## config.mk

```make
export PLATFORM = ihp-sg13g2
export DESIGN_NAME = mem_access_ctrl_flat
export DESIGN_NICKNAME = d
export VERILOG_FILES = /design/src/rtl/mem_access_ctrl_if.sv /design/src/rtl/mem_access_ctrl.sv /design/src/flat_wrapper.sv
export SDC_FILE = /design/constraint.sdc
export NUM_CORES = 1
export LEC_CHECK = 0
export BUFFER_PORTS_ARGS = -buffer_cell sg13g2_buf_4
export CORE_MARGIN = 20
export CORE_UTILIZATION = 40
export CTS_BUF_LIST = sg13g2_buf_4 sg13g2_buf_8
export CTS_CLUSTER_DIAMETER = 100
export CTS_CLUSTER_SIZE = 5
export DETAILED_ROUTE_END_ITERATION = 10
export PLACE_DENSITY = 0.63
export SLEW_MARGIN = 20
export SYNTH_ARGS = -nofsm -noshare
export SYNTH_HDL_FRONTEND = slang
export SYNTH_SLANG_ARGS = --single-unit
```

## constraint.sdc

```tcl
create_clock -name clk -period 1.8 [get_ports clk]
set_input_delay 0.09 -clock clk [delete_from_list [all_inputs] [get_ports clk]]
set_output_delay 0.09 -clock clk [all_outputs]
set_load 0.02 [all_outputs]
```

## src/rtl/mem_access_ctrl_if.sv

```systemverilog
// Memory-bus interface between the load/store controller (master) and the
// data-memory port (slave). A request is held on bus_req until bus_gnt. The
// transaction then completes on bus_rvalid for a load or on bus_wack for a store.
interface mem_access_ctrl_if #(
    parameter int unsigned XLEN = 64
);
    logic            bus_req;
    logic            bus_we;
    logic [XLEN-1:0] bus_addr;
    logic [XLEN-1:0] bus_wdata;
    logic [7:0]      bus_wstrb;
    logic            bus_gnt;
    logic            bus_rvalid;
    logic [XLEN-1:0] bus_rdata;
    logic            bus_wack;

    modport master (
        output bus_req, bus_we, bus_addr, bus_wdata, bus_wstrb,
        input  bus_gnt, bus_rvalid, bus_rdata, bus_wack
    );

    modport slave (
        input  bus_req, bus_we, bus_addr, bus_wdata, bus_wstrb,
        output bus_gnt, bus_rvalid, bus_rdata, bus_wack
    );
endinterface

```

## src/rtl/mem_access_ctrl.sv

```systemverilog
// mem_access_ctrl: turns one load/store from the EX/MEM register into one
// memory-bus transaction. The block aligns and formats the data. It returns a
// one-cycle done pulse to the pipeline control unit.
// Optional feature: define MEM_MISALIGN_CHECK_EN to trap accesses that are not
// naturally aligned. A trapped access issues no bus cycle and gets a done pulse
// with misalign set.
module mem_access_ctrl #(
    parameter int unsigned XLEN = 64
) (
    input  logic              clk,
    input  logic              rst_n,
    input  logic              mem_read_i,
    input  logic              mem_write_i,
    input  logic              req_flushed_i,
    input  logic [XLEN-1:0]   addr_i,
    input  logic [2:0]        funct3_i,
    input  logic [XLEN-1:0]   wdata_i,
    mem_access_ctrl_if.master bus,
    output logic              read_done_o,
    output logic              write_done_o,
    output logic [XLEN-1:0]   load_data_o,
    output logic              misalign_o
);

    typedef enum logic [1:0] {
        ST_IDLE,
        ST_REQ,
        ST_WAIT,
        ST_DONE
    } state_e;

    state_e          state_q;
    logic            is_store_q;
    logic            abort_q;
    logic [2:0]      funct3_q;
    logic [2:0]      lane_q;
    logic            bus_req_q;
    logic            bus_we_q;
    logic [XLEN-1:0] bus_addr_q;
    logic [XLEN-1:0] bus_wdata_q;
    logic [7:0]      bus_wstrb_q;
    logic            read_done_q;
    logic            write_done_q;
    logic [XLEN-1:0] load_data_q;

    logic            accept;
    logic            abort_now;
    logic            rsp_seen;
    logic [7:0]      size_mask;
    logic [7:0]      wstrb_in;
    logic [XLEN-1:0] wdata_in;
    logic [XLEN-1:0] rd_shift;
    logic [XLEN-1:0] load_fmt;

    // The FSM accepts a new request only from a live (non-bubble) EX/MEM entry.
    // Once the transaction is underway, a flush or a dropped request marks it
    // as abandoned.
    assign accept    = (mem_read_i | mem_write_i) & ~req_flushed_i;
    assign abort_now = abort_q | req_flushed_i | ~(mem_read_i | mem_write_i);
    assign rsp_seen  = is_store_q ? bus.bus_wack : bus.bus_rvalid;

    // Store lane placement: the size mask and the data both move up to the byte lane.
    // Any bytes shifted past lane 7 are dropped.
    always_comb begin
        size_mask = 8'h01;
        unique case (funct3_i[1:0])
            2'd0:    size_mask = 8'h01;
            2'd1:    size_mask = 8'h03;
            2'd2:    size_mask = 8'h0F;
            default: size_mask = 8'hFF;
        endcase
        wstrb_in = size_mask << addr_i[2:0];
        wdata_in = wdata_i << {addr_i[2:0], 3'b000};
    end

    // Load formatting: shift the read beat down to bit 0, then sign- or
    // zero-extend it according to the access size.
    always_comb begin
        rd_shift = bus.bus_rdata >> {lane_q, 3'b000};
        load_fmt = '0;
        unique case (funct3_q)
            3'b000:  load_fmt = {{(XLEN-8){rd_shift[7]}},   rd_shift[7:0]};
            3'b001:  load_fmt = {{(XLEN-16){rd_shift[15]}}, rd_shift[15:0]};
            3'b010:  load_fmt = {{(XLEN-32){rd_shift[31]}}, rd_shift[31:0]};
            3'b011:  load_fmt = rd_shift;
            3'b100:  load_fmt = {{(XLEN-8){1'b0}},  rd_shift[7:0]};
            3'b101:  load_fmt = {{(XLEN-16){1'b0}}, rd_shift[15:0]};
            3'b110:  load_fmt = {{(XLEN-32){1'b0}}, rd_shift[31:0]};
            default: load_fmt = '0;
        endcase
    end

`ifdef MEM_MISALIGN_CHECK_EN
    logic misaligned_in;
    logic misalign_q;

    // An access is misaligned when any address bit below its size is set.
    always_comb begin
        misaligned_in = 1'b0;
        unique case (funct3_i[1:0])
            2'd0:    misaligned_in = 1'b0;
            2'd1:    misaligned_in = addr_i[0];
            2'd2:    misaligned_in = |addr_i[1:0];
            default: misaligned_in = |addr_i[2:0];
        endcase
    end

    assign misalign_o = misalign_q;
`else
    assign misalign_o = 1'b0;
`endif

    // Transaction FSM. Every bus output and pipeline output is registered here.
    // The done pulses default to 0, so they last exactly one cycle in DONE.
    always_ff @(posedge clk or negedge rst_n) begin
        if (!rst_n) begin
            state_q      <= ST_IDLE;
            is_store_q   <= 1'b0;
            abort_q      <= 1'b0;
            funct3_q     <= '0;
            lane_q       <= '0;
            bus_req_q    <= 1'b0;
            bus_we_q     <= 1'b0;
            bus_addr_q   <= '0;
            bus_wdata_q  <= '0;
            bus_wstrb_q  <= '0;
            read_done_q  <= 1'b0;
            write_done_q <= 1'b0;
            load_data_q  <= '0;
`ifdef MEM_MISALIGN_CHECK_EN
            misalign_q   <= 1'b0;
`endif
        end else begin
            read_done_q  <= 1'b0;
            write_done_q <= 1'b0;
`ifdef MEM_MISALIGN_CHECK_EN
            misalign_q   <= 1'b0;
`endif
            unique case (state_q)
                ST_IDLE: begin
                    if (accept) begin
                        is_store_q  <= mem_write_i;
                        abort_q     <= 1'b0;
                        funct3_q    <= funct3_i;
                        lane_q      <= addr_i[2:0];
                        bus_we_q    <= mem_write_i;
                        bus_addr_q  <= {addr_i[XLEN-1:3], 3'b000};
                        bus_wdata_q <= mem_write_i ? wdata_in : '0;
                        bus_wstrb_q <= mem_write_i ? wstrb_in : '0;
`ifdef MEM_MISALIGN_CHECK_EN
                        if (misaligned_in) begin
                            // A trapped access skips the bus entirely.
                            state_q      <= ST_DONE;
                            read_done_q  <= ~mem_write_i;
                            write_done_q <= mem_write_i;
                            misalign_q   <= 1'b1;
                            if (!mem_write_i) begin
                                load_data_q <= '0;
                            end
                        end else begin
                            state_q   <= ST_REQ;
                            bus_req_q <= 1'b1;
                        end
`else
                        state_q   <= ST_REQ;
                        bus_req_q <= 1'b1;
`endif
                    end
                end
                ST_REQ: begin
                    abort_q <= abort_now;
                    if (bus.bus_gnt) begin
                        bus_req_q <= 1'b0;
                        state_q   <= ST_WAIT;
                    end
                end
                ST_WAIT: begin
                    abort_q <= abort_now;
                    if (rsp_seen) begin
                        if (abort_now) begin
                            // The pipeline has abandoned this access. Absorb the
                            // response and report nothing.
                            state_q <= ST_IDLE;
                        end else begin
                            state_q      <= ST_DONE;
                            read_done_q  <= ~is_store_q;
                            write_done_q <= is_store_q;
                            if (!is_store_q) begin
                                load_data_q <= load_fmt;
                            end
                        end
                    end
                end
                default: begin
                    state_q <= ST_IDLE;
                end
            endcase
        end
    end

    assign bus.bus_req   = bus_req_q;
    assign bus.bus_we    = bus_we_q;
    assign bus.bus_addr  = bus_addr_q;
    assign bus.bus_wdata = bus_wdata_q;
    assign bus.bus_wstrb = bus_wstrb_q;
    assign read_done_o   = read_done_q;
    assign write_done_o  = write_done_q;
    assign load_data_o   = load_data_q;

endmodule

```

## src/flat_wrapper.sv

```systemverilog
// flat-port wrapper written by rule: the top's interface ports become plain ports
module mem_access_ctrl_flat 
#(
    parameter int unsigned XLEN = 64
)
  (clk, rst_n, mem_read_i, mem_write_i, req_flushed_i, addr_i, funct3_i, wdata_i, read_done_o, write_done_o, load_data_o, misalign_o, bus_bus_req, bus_bus_we, bus_bus_addr, bus_bus_wdata, bus_bus_wstrb, bus_bus_gnt, bus_bus_rvalid, bus_bus_rdata, bus_bus_wack);
  mem_access_ctrl_if #(.XLEN(XLEN)) bus_i ();
  input  logic clk;
  input  logic rst_n;
  input  logic mem_read_i;
  input  logic mem_write_i;
  input  logic req_flushed_i;
  input  logic [XLEN-1:0] addr_i;
  input  logic [2:0] funct3_i;
  input  logic [XLEN-1:0] wdata_i;
  output logic read_done_o;
  output logic write_done_o;
  output logic [XLEN-1:0] load_data_o;
  output logic misalign_o;
  output wire logic [$bits(bus_i.bus_req)-1:0] bus_bus_req;
  output wire logic [$bits(bus_i.bus_we)-1:0] bus_bus_we;
  output wire logic [$bits(bus_i.bus_addr)-1:0] bus_bus_addr;
  output wire logic [$bits(bus_i.bus_wdata)-1:0] bus_bus_wdata;
  output wire logic [$bits(bus_i.bus_wstrb)-1:0] bus_bus_wstrb;
  input wire logic [$bits(bus_i.bus_gnt)-1:0] bus_bus_gnt;
  input wire logic [$bits(bus_i.bus_rvalid)-1:0] bus_bus_rvalid;
  input wire logic [$bits(bus_i.bus_rdata)-1:0] bus_bus_rdata;
  input wire logic [$bits(bus_i.bus_wack)-1:0] bus_bus_wack;
  assign bus_bus_req = bus_i.bus_req;
  assign bus_bus_we = bus_i.bus_we;
  assign bus_bus_addr = bus_i.bus_addr;
  assign bus_bus_wdata = bus_i.bus_wdata;
  assign bus_bus_wstrb = bus_i.bus_wstrb;
  assign bus_i.bus_gnt = bus_bus_gnt;
  assign bus_i.bus_rvalid = bus_bus_rvalid;
  assign bus_i.bus_rdata = bus_bus_rdata;
  assign bus_i.bus_wack = bus_bus_wack;
  mem_access_ctrl #(.XLEN(XLEN)) u_core (.clk(clk), .rst_n(rst_n), .mem_read_i(mem_read_i), .mem_write_i(mem_write_i), .req_flushed_i(req_flushed_i), .addr_i(addr_i), .funct3_i(funct3_i), .wdata_i(wdata_i), .bus(bus_i), .read_done_o(read_done_o), .write_done_o(write_done_o), .load_data_o(load_data_o), .misalign_o(misalign_o));
endmodule
```

Word-level counts from Yosys, hierarchy flattened
Cells that the tools add are included.
Cells by class
  equality and inequality tests: 13
  shift operators: 3
  mux-type cells: 21
  bitwise logic cells: 8
  reductions and logical operators: 11
Operators by type and width (number)
  $pmux W64 S7: 1
  $mux W64: 1
  $shl A64 B6 Y64: 1
  $shr A64 B6 Y64: 1
  $pmux W8 S3: 1
  $mux W1: 10
  $eq A3 B3 Y1 const B: 3
  $mux W2: 4
  $mux W8: 1
  $shl A8 B3 Y8: 1
  $eq A3 B2 Y1 const B: 2
  $pmux W2 S3: 1
  $reduce_and A3 Y1: 2
  $eq A2 B1 Y1 const B: 2
  $eq A2 B2 Y1 const B: 2
  $logic_not A2 Y1: 2
  $ne A2 B1 Y1 const B: 2
  $not A1 Y1: 4
  $pmux W1 S2: 2
  $reduce_and A2 Y1: 2
  $reduce_and A4 Y1: 1
  $reduce_bool A2 Y1: 2
  $eq A3 B1 Y1 const B: 1
  $logic_not A3 Y1: 1
  4 further kinds: 6
Word-level totals
  bits in registers: 210
  input port bits: 203
  word-level logic and storage cells: 68

Longest topological paths before layout
Gate-level depths: netlist of the first run.
  depth in word-level cells: 6
  gate-level depth with buffers: 9

Worst setup path after synthesis of the first run
No wires, ideal clock.
  path type: register to register
  from: reg u_core.lane_q[1]
  to: reg u_core.load_data_q[50] (netlist: u_core.load_data_o[50])
  setup time: 122 ps
  data arrival time: 1208 ps
  required time: 1678 ps
  setup slack: 470 ps
  cell stages (with the launch flop): 10
  buffers on the path: 4
  path through: dfrbpq_1 -> buf_16 -> mux2_2 -> mux4_1 -> a22oi_1 -> buf_4 -> buf_16 -> buf_16 -> nand3_1 -> mux2_1
Between the ends
  cells in the longest elaborated chain, start to end: 2
Ends and longest elaborated chain
  from (decl): line mem_access_ctrl.sv:36  | logic [2:0] lane_q;
  from (signal assigned): line mem_access_ctrl.sv:145  | lane_q <= addr_i[2:0];
  $shr A64 B6 Y64: line mem_access_ctrl.sv:79  | rd_shift = bus.bus_rdata >> {lane_q, 3'b000};
  $pmux W64 S7: line mem_access_ctrl.sv:81  | unique case (funct3_q)
  to (signal assigned): line mem_access_ctrl.sv:189  | load_data_q <= load_fmt;
  to (decl): line mem_access_ctrl.sv:44  | logic [XLEN-1:0] load_data_q;
No other way between the ends.
A chain may end at the register's enable or synchronous reset.

Worst setup path in the final report of the first run
  from: in mem_write_i
  to: reg u_core.bus_addr_q[3] (netlist: u_core.bus.bus_addr[3])
Between the ends
  cells in the longest elaborated chain, start to end: 3
Ends and longest elaborated chain
  from (decl): line flat_wrapper.sv:11  | input logic mem_write_i;
  $or A1 B1 Y1: line mem_access_ctrl.sv:58  | assign accept = (mem_read_i | mem_write_i) & ~req_flushed_i;
  $and A1 B1 Y1: line mem_access_ctrl.sv:58
  $reduce_and A2 Y1 (no line)
  to (signal assigned): line mem_access_ctrl.sv:147  | bus_addr_q <= {addr_i[XLEN-1:3], 3'b000};
  to (decl): line mem_access_ctrl.sv:39  | logic [XLEN-1:0] bus_addr_q;
No other way between the ends.

==> impl_metrics.json, run 1 <==
{
  "rows": 60,
  "rsz0062_at_grt": "false",
  "clk_pin_slew_ps": 30,
  "rr_worst_depth": 10,
  "diodes": 0,
  "seqPwrFrac_pct": 44.6,
  "finalSetupTns_ps": 0,
  "die_w_um": 270,
  "powerDensity_mw_per_mm2": 729,
  "cp-end-kind": "flop",
  "numCtsBuffers": 51,
  "multi_input_area_sq_mm": 0.00959,
  "p_int_mw": 15.4,
  "worst_setup_path_start_kind": "input pin",
  "fanout_violations": 0,
  "p_leak_nw": 1660,
  "nets": 1894,
  "drc": 0,
  "die-area_sq_mm": 0.0731,
  "cts-root-buf": "buf_8",
  "wl_per_cell_um": 37.6,
  "clock_power_share_pct": 17.1,
  "r2r-start": "u_core.lane_q[1]$_DFFE_PN0P_",
  "yosys_warnings": 1,
  "cap_violations": 0,
  "arrival_ps": 1810,
  "tap_cells": 0,
  "r2r_slack_ps": 170,
  "drive_gt1_share_pct": 29.0,
  "hp-class": "in -> async",
  "yosysTopAreaCellShare_pct": 48.4,
  "cts_tree": "done",
  "dr.first_iter.drc_count": 616,
  "antenna_found_initial": 0,
  "netlist_instances": 1089,
  "area_delta_synth_final_pct": 40.8,
  "vias_per_cell": 6.28,
  "insertion_delay_ps": 290,
  "grt_max_degree": 9,
  "path_max_fanout": 8,
  "startpoint": "mem_write_i",
  "ys_seq_area_share_pct": 48.4,
  "grt_pass1_vias": 11434,
  "clockBufferDepth": 3,
  "vias": 10642,
  "synth.top_cells.by_area": "dfrbpq_1 48%, mux2_1 13%, mux4_1 10%",
  "dp_hpwl_um": 51800,
  "fmax_mhz": 609,
  "critical_path_class": "in -> reg",
  "use_metal3_pct": 20.0,
  "place_congestion": 0.636,
  "min_period_over_period_pct": 91.2,
  "start_util_pct": 40.7,
  "fin_skew_ps": 15.6,
  "ant_nets": 0,
  "gr-usage-all-layers_pct": 11.2,
  "regArea_sq_mm": 0.0103,
  "yosysUniqueCellTypes": 33,
  "vdd_drop_max_v": 0.0143,
  "fin_util_pct": 57.4,
  "synthFlopType": "dfrbpq_1",
  "max-slew-margin-rel_pct": 77.8,
  "use_metal4_pct": 0.326,
  "placement.io_buffers": 403,
  "ios": 408,
  "hold_viol": 0,
  "syn_area_sq_mm": 0.0212,
  "pwr-share-comb_pct": 38.3,
  "h-tree-depth": 3,
  "synth_common_cells": "210 x dfrbpq_1, 156 x mux2_1, 142 x nand2_1",
  "switching_share_pct": 29.5,
  "cts_sinks": 210,
  "drt-pass1-iter-count": 5,
  "synth_seq_cells": 210,
  "r2r_end": "u_core.load_data_o[9]$_DFFE_PN0P_",
  "p_sw_mw": 6.43,
  "drv_slew": 0,
  "finalCriticalPeriod_ps": 1640,
  "fp.dieH_um": 270,
  "syn_avg_cell_area_sq_um": 19.5,
  "fill_cells": 2677,
  "yosys.area.top_type": "dfrbpq_1",
  "grt_overflow_total": 0,
  "max_slew.worst_pin.slew_ps": 556,
  "cp.required_ps": 1960,
  "hold_ws_ps": 21.8,
  "finalSetupViolations": 0,
  "grt_pass1_wl_um": 91700,
  "drt-total-wl_um": 63700,
  "top_usage_layer": "Metal2",
  "final_cell_area_sq_mm": 0.0299,
  "gr-usage-metal2_pct": 25.0,
  "core-area_sq_mm": 0.0521,
  "yosysMostFrequentCell": "dfrbpq_1",
  "outcome": "finished, final reports clean",
  "dpl_cell_area_sq_mm": 0.0274
}
## layout by cell type (no fill, tap or decap)
| cell type | Yosys | final |
|---|---|---|
| a221oi_1 | 8 | 8 |
| dlygate4sd3_1 | 0 | 73 |
| o21ai_1 | 99 | 99 |
| mux2_1 | 156 | 156 |
| and3_1 | 1 | 1 |
| nor2b_1 | 33 | 33 |
| tielo | 1 | 4 |
| nor3_1 | 2 | 2 |
| dfrbpq_1 | 210 | 210 |
| or2_1 | 11 | 11 |
| nor4_1 | 2 | 2 |
| or4_1 | 1 | 1 |
| nor3_2 | 2 | 2 |
| buf_1 | 45 | 150 |
| and2_1 | 21 | 21 |
| or3_1 | 3 | 3 |
| nand2b_1 | 11 | 11 |
| nand2_1 | 142 | 142 |
| nor2_2 | 1 | 1 |
| buf_8 | 3 | 59 |
| a22oi_1 | 69 | 69 |
| mux2_2 | 1 | 1 |
| inv_1 | 51 | 51 |
| nand4_1 | 1 | 1 |
| a21o_1 | 2 | 2 |
| inv_2 | 2 | 2 |
| nor2_1 | 11 | 11 |
| buf_4 | 12 | 405 |
| buf_2 | 39 | 18 |
| mux4_1 | 56 | 56 |
| nor4_2 | 3 | 3 |
| a21oi_1 | 52 | 52 |
| nand3_1 | 35 | 35 |
## power by group through the flow
stage	combinational [mW]	sequential (mW)	clock, mW
floorplan	3.93	10.4	0
global placement	8.18	9.74	0
detailed placement	8.28	9.73	0
CTS	8.36	9.73	3.74
global route	8.95	9.88	3.94
finish	8.36	9.72	3.72
## layer usage
layer	part of all wire [%]	vias to the layer above	wire length (um)
Metal1	-	5332	-
Metal2	47	5063	29800
Metal3	50	245	32000
Metal4	2.9	2	1860
Metal5	0.0063	-	4
## sequential cells by signal, summed over array words and instances, names as in the netlist
name,count
u_core.abort_q,1
u_core.bus.bus_addr,61
u_core.bus.bus_req,1
u_core.bus.bus_wdata,64
u_core.bus.bus_wstrb,8
u_core.funct3_q,3
u_core.is_store_q,1
u_core.lane_q,3
u_core.load_data_o,64
u_core.read_done_o,1
u_core.state_q,2
u_core.write_done_o,1
## cell families after synthesis
| group | Yosys count | share of synthesized area, % |
|---|---|---|
| buffers and inverters | 155 | 6.37 |
| DFF | 210 | 48.4 |
| AOI/OAI and AO/OA | 230 | 10.6 |
| and+or+nand+nor | 280 | 11.0 |
| muxes | 213 | 23.5 |
| other | 1 | 0.0342 |
## stage by stage
stage,power [mW],std cells,worst slack (ps)
6_report,21.8,1695,158
5_1_grt,22.8,1695,44.5
4_1_cts,21.8,1695,121
3_5_place_dp,18.0,1565,136
3_3_place_gp,17.9,1565,175
2_1_floorplan,14.3,1092,470
## worst max path at each step
stage | endpoint | slack (ps) | cells past startpoint
2_1_floorplan | u_core.load_data_o[50]$_DFFE_PN0P_ | 470 | 9
3_3_place_gp | u_core.load_data_o[9]$_DFFE_PN0P_ | 170 | 10
3_5_place_dp | u_core.load_data_o[9]$_DFFE_PN0P_ | 140 | 10
4_1_cts | u_core.load_data_o[9]$_DFFE_PN0P_ | 120 | 10
5_1_grt | u_core.load_data_o[9]$_DFFE_PN0P_ | 40 | 10
6_report | u_core.bus.bus_addr[3]$_DFFE_PN0P_ | 160 | 8
## critical path, cell delays in order
cell and delay, ps:
dlygate4sd3_1 380, buf_4 100, nor2_1 140, or4_1 250, buf_4 190, buf_1 190, buf_1 240, mux2_1 220
## final cells by class
| cell class | instances | share of cell area (%) |
|---|---|---|
| Clock buffer | 57 | 4.49 |
| Inverter | 53 | 0.977 |
| Multi-Input combinational cell | 723 | 32.1 |
| Sequential cell | 210 | 34.4 |
| Tie cell | 4 | 0.0971 |
| Timing Repair Buffer | 648 | 28.0 |
## repair_timing
action                                  4_1_cts  5_1_grt
endpoints found under the setup margin        0        1
endpoints found under the hold margin        82        0
gates resized for setup                       0        1
setup buffers                                 0        0
hold buffers                                 73        0
Note: power is estimated with default switching activity, not from simulation.
==> run 2: changes to the inputs <==
ABC_CLOCK_PERIOD_IN_PS = 1800   (was default)
CTS_BUF_LIST = sg13g2_buf_8   (was sg13g2_buf_4 sg13g2_buf_8)
CTS_CLUSTER_SIZE = 6   (was 5)
==> run 2 against run 1 <==
Effect of this change:
- count of clock-buffer cells in the layout decreased by 8
- sequential power hardly changed
- register-to-register slack is essentially flat
- sequential cell count is the same
- global-route usage about the same
- non-clock buffer count did not move
- combinational power about the same
==> impl_metrics.json, run 2 (synthesis results as in run 1) <==
{
  "numCtsBuffers": 44,
  "cts_tree": "done",
  "crit_chain": "dlygate4sd3_1 -> buf_4 -> nor2_1 -> or4_1 -> buf_4 -> buf_1 -> buf_1 -> mux2_1",
  "path_depth": 8,
  "path_max_fanout": 8,
  "final_common_cell": "buf_4",
  "clk_pin_slew_ps": 30,
  "dr.first_iter.drc_count": 681,
  "dp_hpwl_um": 51800,
  "drv_slew": 0,
  "max_slew.worst_pin.slew_ps": 527,
  "drc": 0,
  "h-tree-depth": 3,
  "dpl_worst_slack_ps": 136,
  "drive_gt1_share_pct": 28.6,
  "rsz0062_at_grt": "false",
  "gr-usage-metal2_pct": 25.3,
  "insertion_delay_ps": 290,
  "hold_viol": 0,
  "cp-end-kind": "flop",
  "core-area_sq_mm": 0.0521,
  "critical_path_class": "in -> reg",
  "fill_cells": 2685,
  "regArea_sq_mm": 0.0103,
  "min_period_over_period_pct": 92.7,
  "max_stage_delay_ps": 380,
  "grt_pass1_wl_um": 91700,
  "place_congestion": 0.636,
  "critPathTopFamily": "buffers and inverters",
  "grt_overflow_total": 0,
  "finalWorstSetupSlack_ps": 132,
  "finalCriticalPeriod_ps": 1670,
  "top_usage_layer": "Metal2",
  "grt_max_degree": 9,
  "ios": 408,
  "cap_violations": 0,
  "cts-root-buf": "buf_8",
  "vdd_drop_max_v": 0.0113,
  "area_delta_synth_final_pct": 40.0,
  "cts_setup_buffers": 0,
  "dp_cells": 1565,
  "worst_setup_path_start_kind": "input pin",
  "max-slew-margin-rel_pct": 79.0,
  "diodes": 0,
  "drt-pass1-iter-count": 4,
  "wl_per_cell_um": 37.8,
  "crit_buf_inv": 5,
  "rr_worst_depth": 10,
  "cp.required_ps": 1970,
  "start_util_pct": 40.7,
  "antenna_found_initial": 0,
  "fin_skew_ps": 13.8,
  "use_metal3_pct": 19.9,
  "placement.io_buffers": 403,
  "grt_pass1_vias": 11389,
  "final_cell_area_sq_mm": 0.0297,
  "ant_nets": 0,
  "mostFrequentLayoutCells": "405 x buf_4, 210 x dfrbpq_1, 156 x mux2_1",
  "arrival_ps": 1840,
  "fp.dieH_um": 270,
  "clockBufferDepth": 3,
  "gr-usage-all-layers_pct": 11.2,
  "vias_per_cell": 6.32,
  "outcome": "finished, final reports clean",
  "finalSetupViolations": 0,
  "vias": 10658,
  "powerDensity_mw_per_mm2": 722,
  "rows": 60,
  "tap_cells": 0,
  "fmax_mhz": 599,
  "dpl_cell_area_sq_mm": 0.0274,
  "drt-total-wl_um": 63800,
  "finalSetupTns_ps": 0,
  "hold_ws_ps": 23.7,
  "fin_cells": 1687,
  "p_leak_nw": 1670,
  "die_w_um": 270,
  "cts_sinks": 210,
  "hp-class": "in -> async",
  "die-area_sq_mm": 0.0731,
  "use_metal4_pct": 0.225,
  "nets": 1887,
  "fanout_violations": 0,
  "multi_input_area_sq_mm": 0.00959,
  "critPathSlowestCell": "dlygate4sd3_1"
}
==> run 2: changes by cell type in the layout (fill, tap and decap cells not counted) <==
cell	previous run	this run
buf_8	59	51
==> run 2: final timing paths <==
| check | startpoint | end | slack [ps] |
|---|---|---|---|
| worst min-delay path | rst_n | u_core.lane_q[2]$_DFFE_PN0P_ | 20 |
| max in group asynchronous | rst_n | u_core.load_data_o[14]$_DFFE_PN0P_ | 1120 |
| worst max-delay path | mem_write_i | u_core.bus.bus_addr[7]$_DFFE_PN0P_ | 130 |
| worst max register to register | u_core.lane_q[1]$_DFFE_PN0P_ | u_core.load_data_o[9]$_DFFE_PN0P_ | 180 |
| worst min register to register | u_core.bus.bus_wdata[52]$_DFFE_PN0P_ | u_core.bus.bus_wdata[52]$_DFFE_PN0P_ | 280 |
| min in group clk | bus_bus_wack | u_core.write_done_o$_DFF_PN0_ | 40 |
==> run 2: final cells by class <==
class	count	area share, %
multi-input combinational	723	32.3
inverter	53	0.983
clock buffer	49	3.89
sequential	210	34.6
timing repair buffer	648	28.2
tie	4	0.0977
==> run 2: stage by stage <==
stage	util (%)	power, mW
floorplan	-	14.3
global placement	52.5	17.9
detailed placement	52.5	18.0
CTS	57.0	21.4
global route	57.0	22.4
finish	57.0	21.5
==> run 2: power by group <==
group          internal (mW)  total (mW)  switching, mW
clock                   2.00        3.34           1.34
combinational           4.20        8.38           4.18
sequential              8.85        9.73          0.883
==> run 2: per-layer routing <==
layer / share of wire (%) / up-vias / routed length (um)
Metal1: - / 5312 / -
Metal2: 48 / 5091 / 30500
Metal3: 50 / 253 / 31700
Metal4: 2.6 / 2 / 1640
Metal5: 0.017 / - / 11
==> run 2: timing repair <==
action,in CTS,in global routing
resized for setup,0,1
endpoints found under the hold margin,82,0
setup endpoints to repair,0,1
hold buffers,73,0
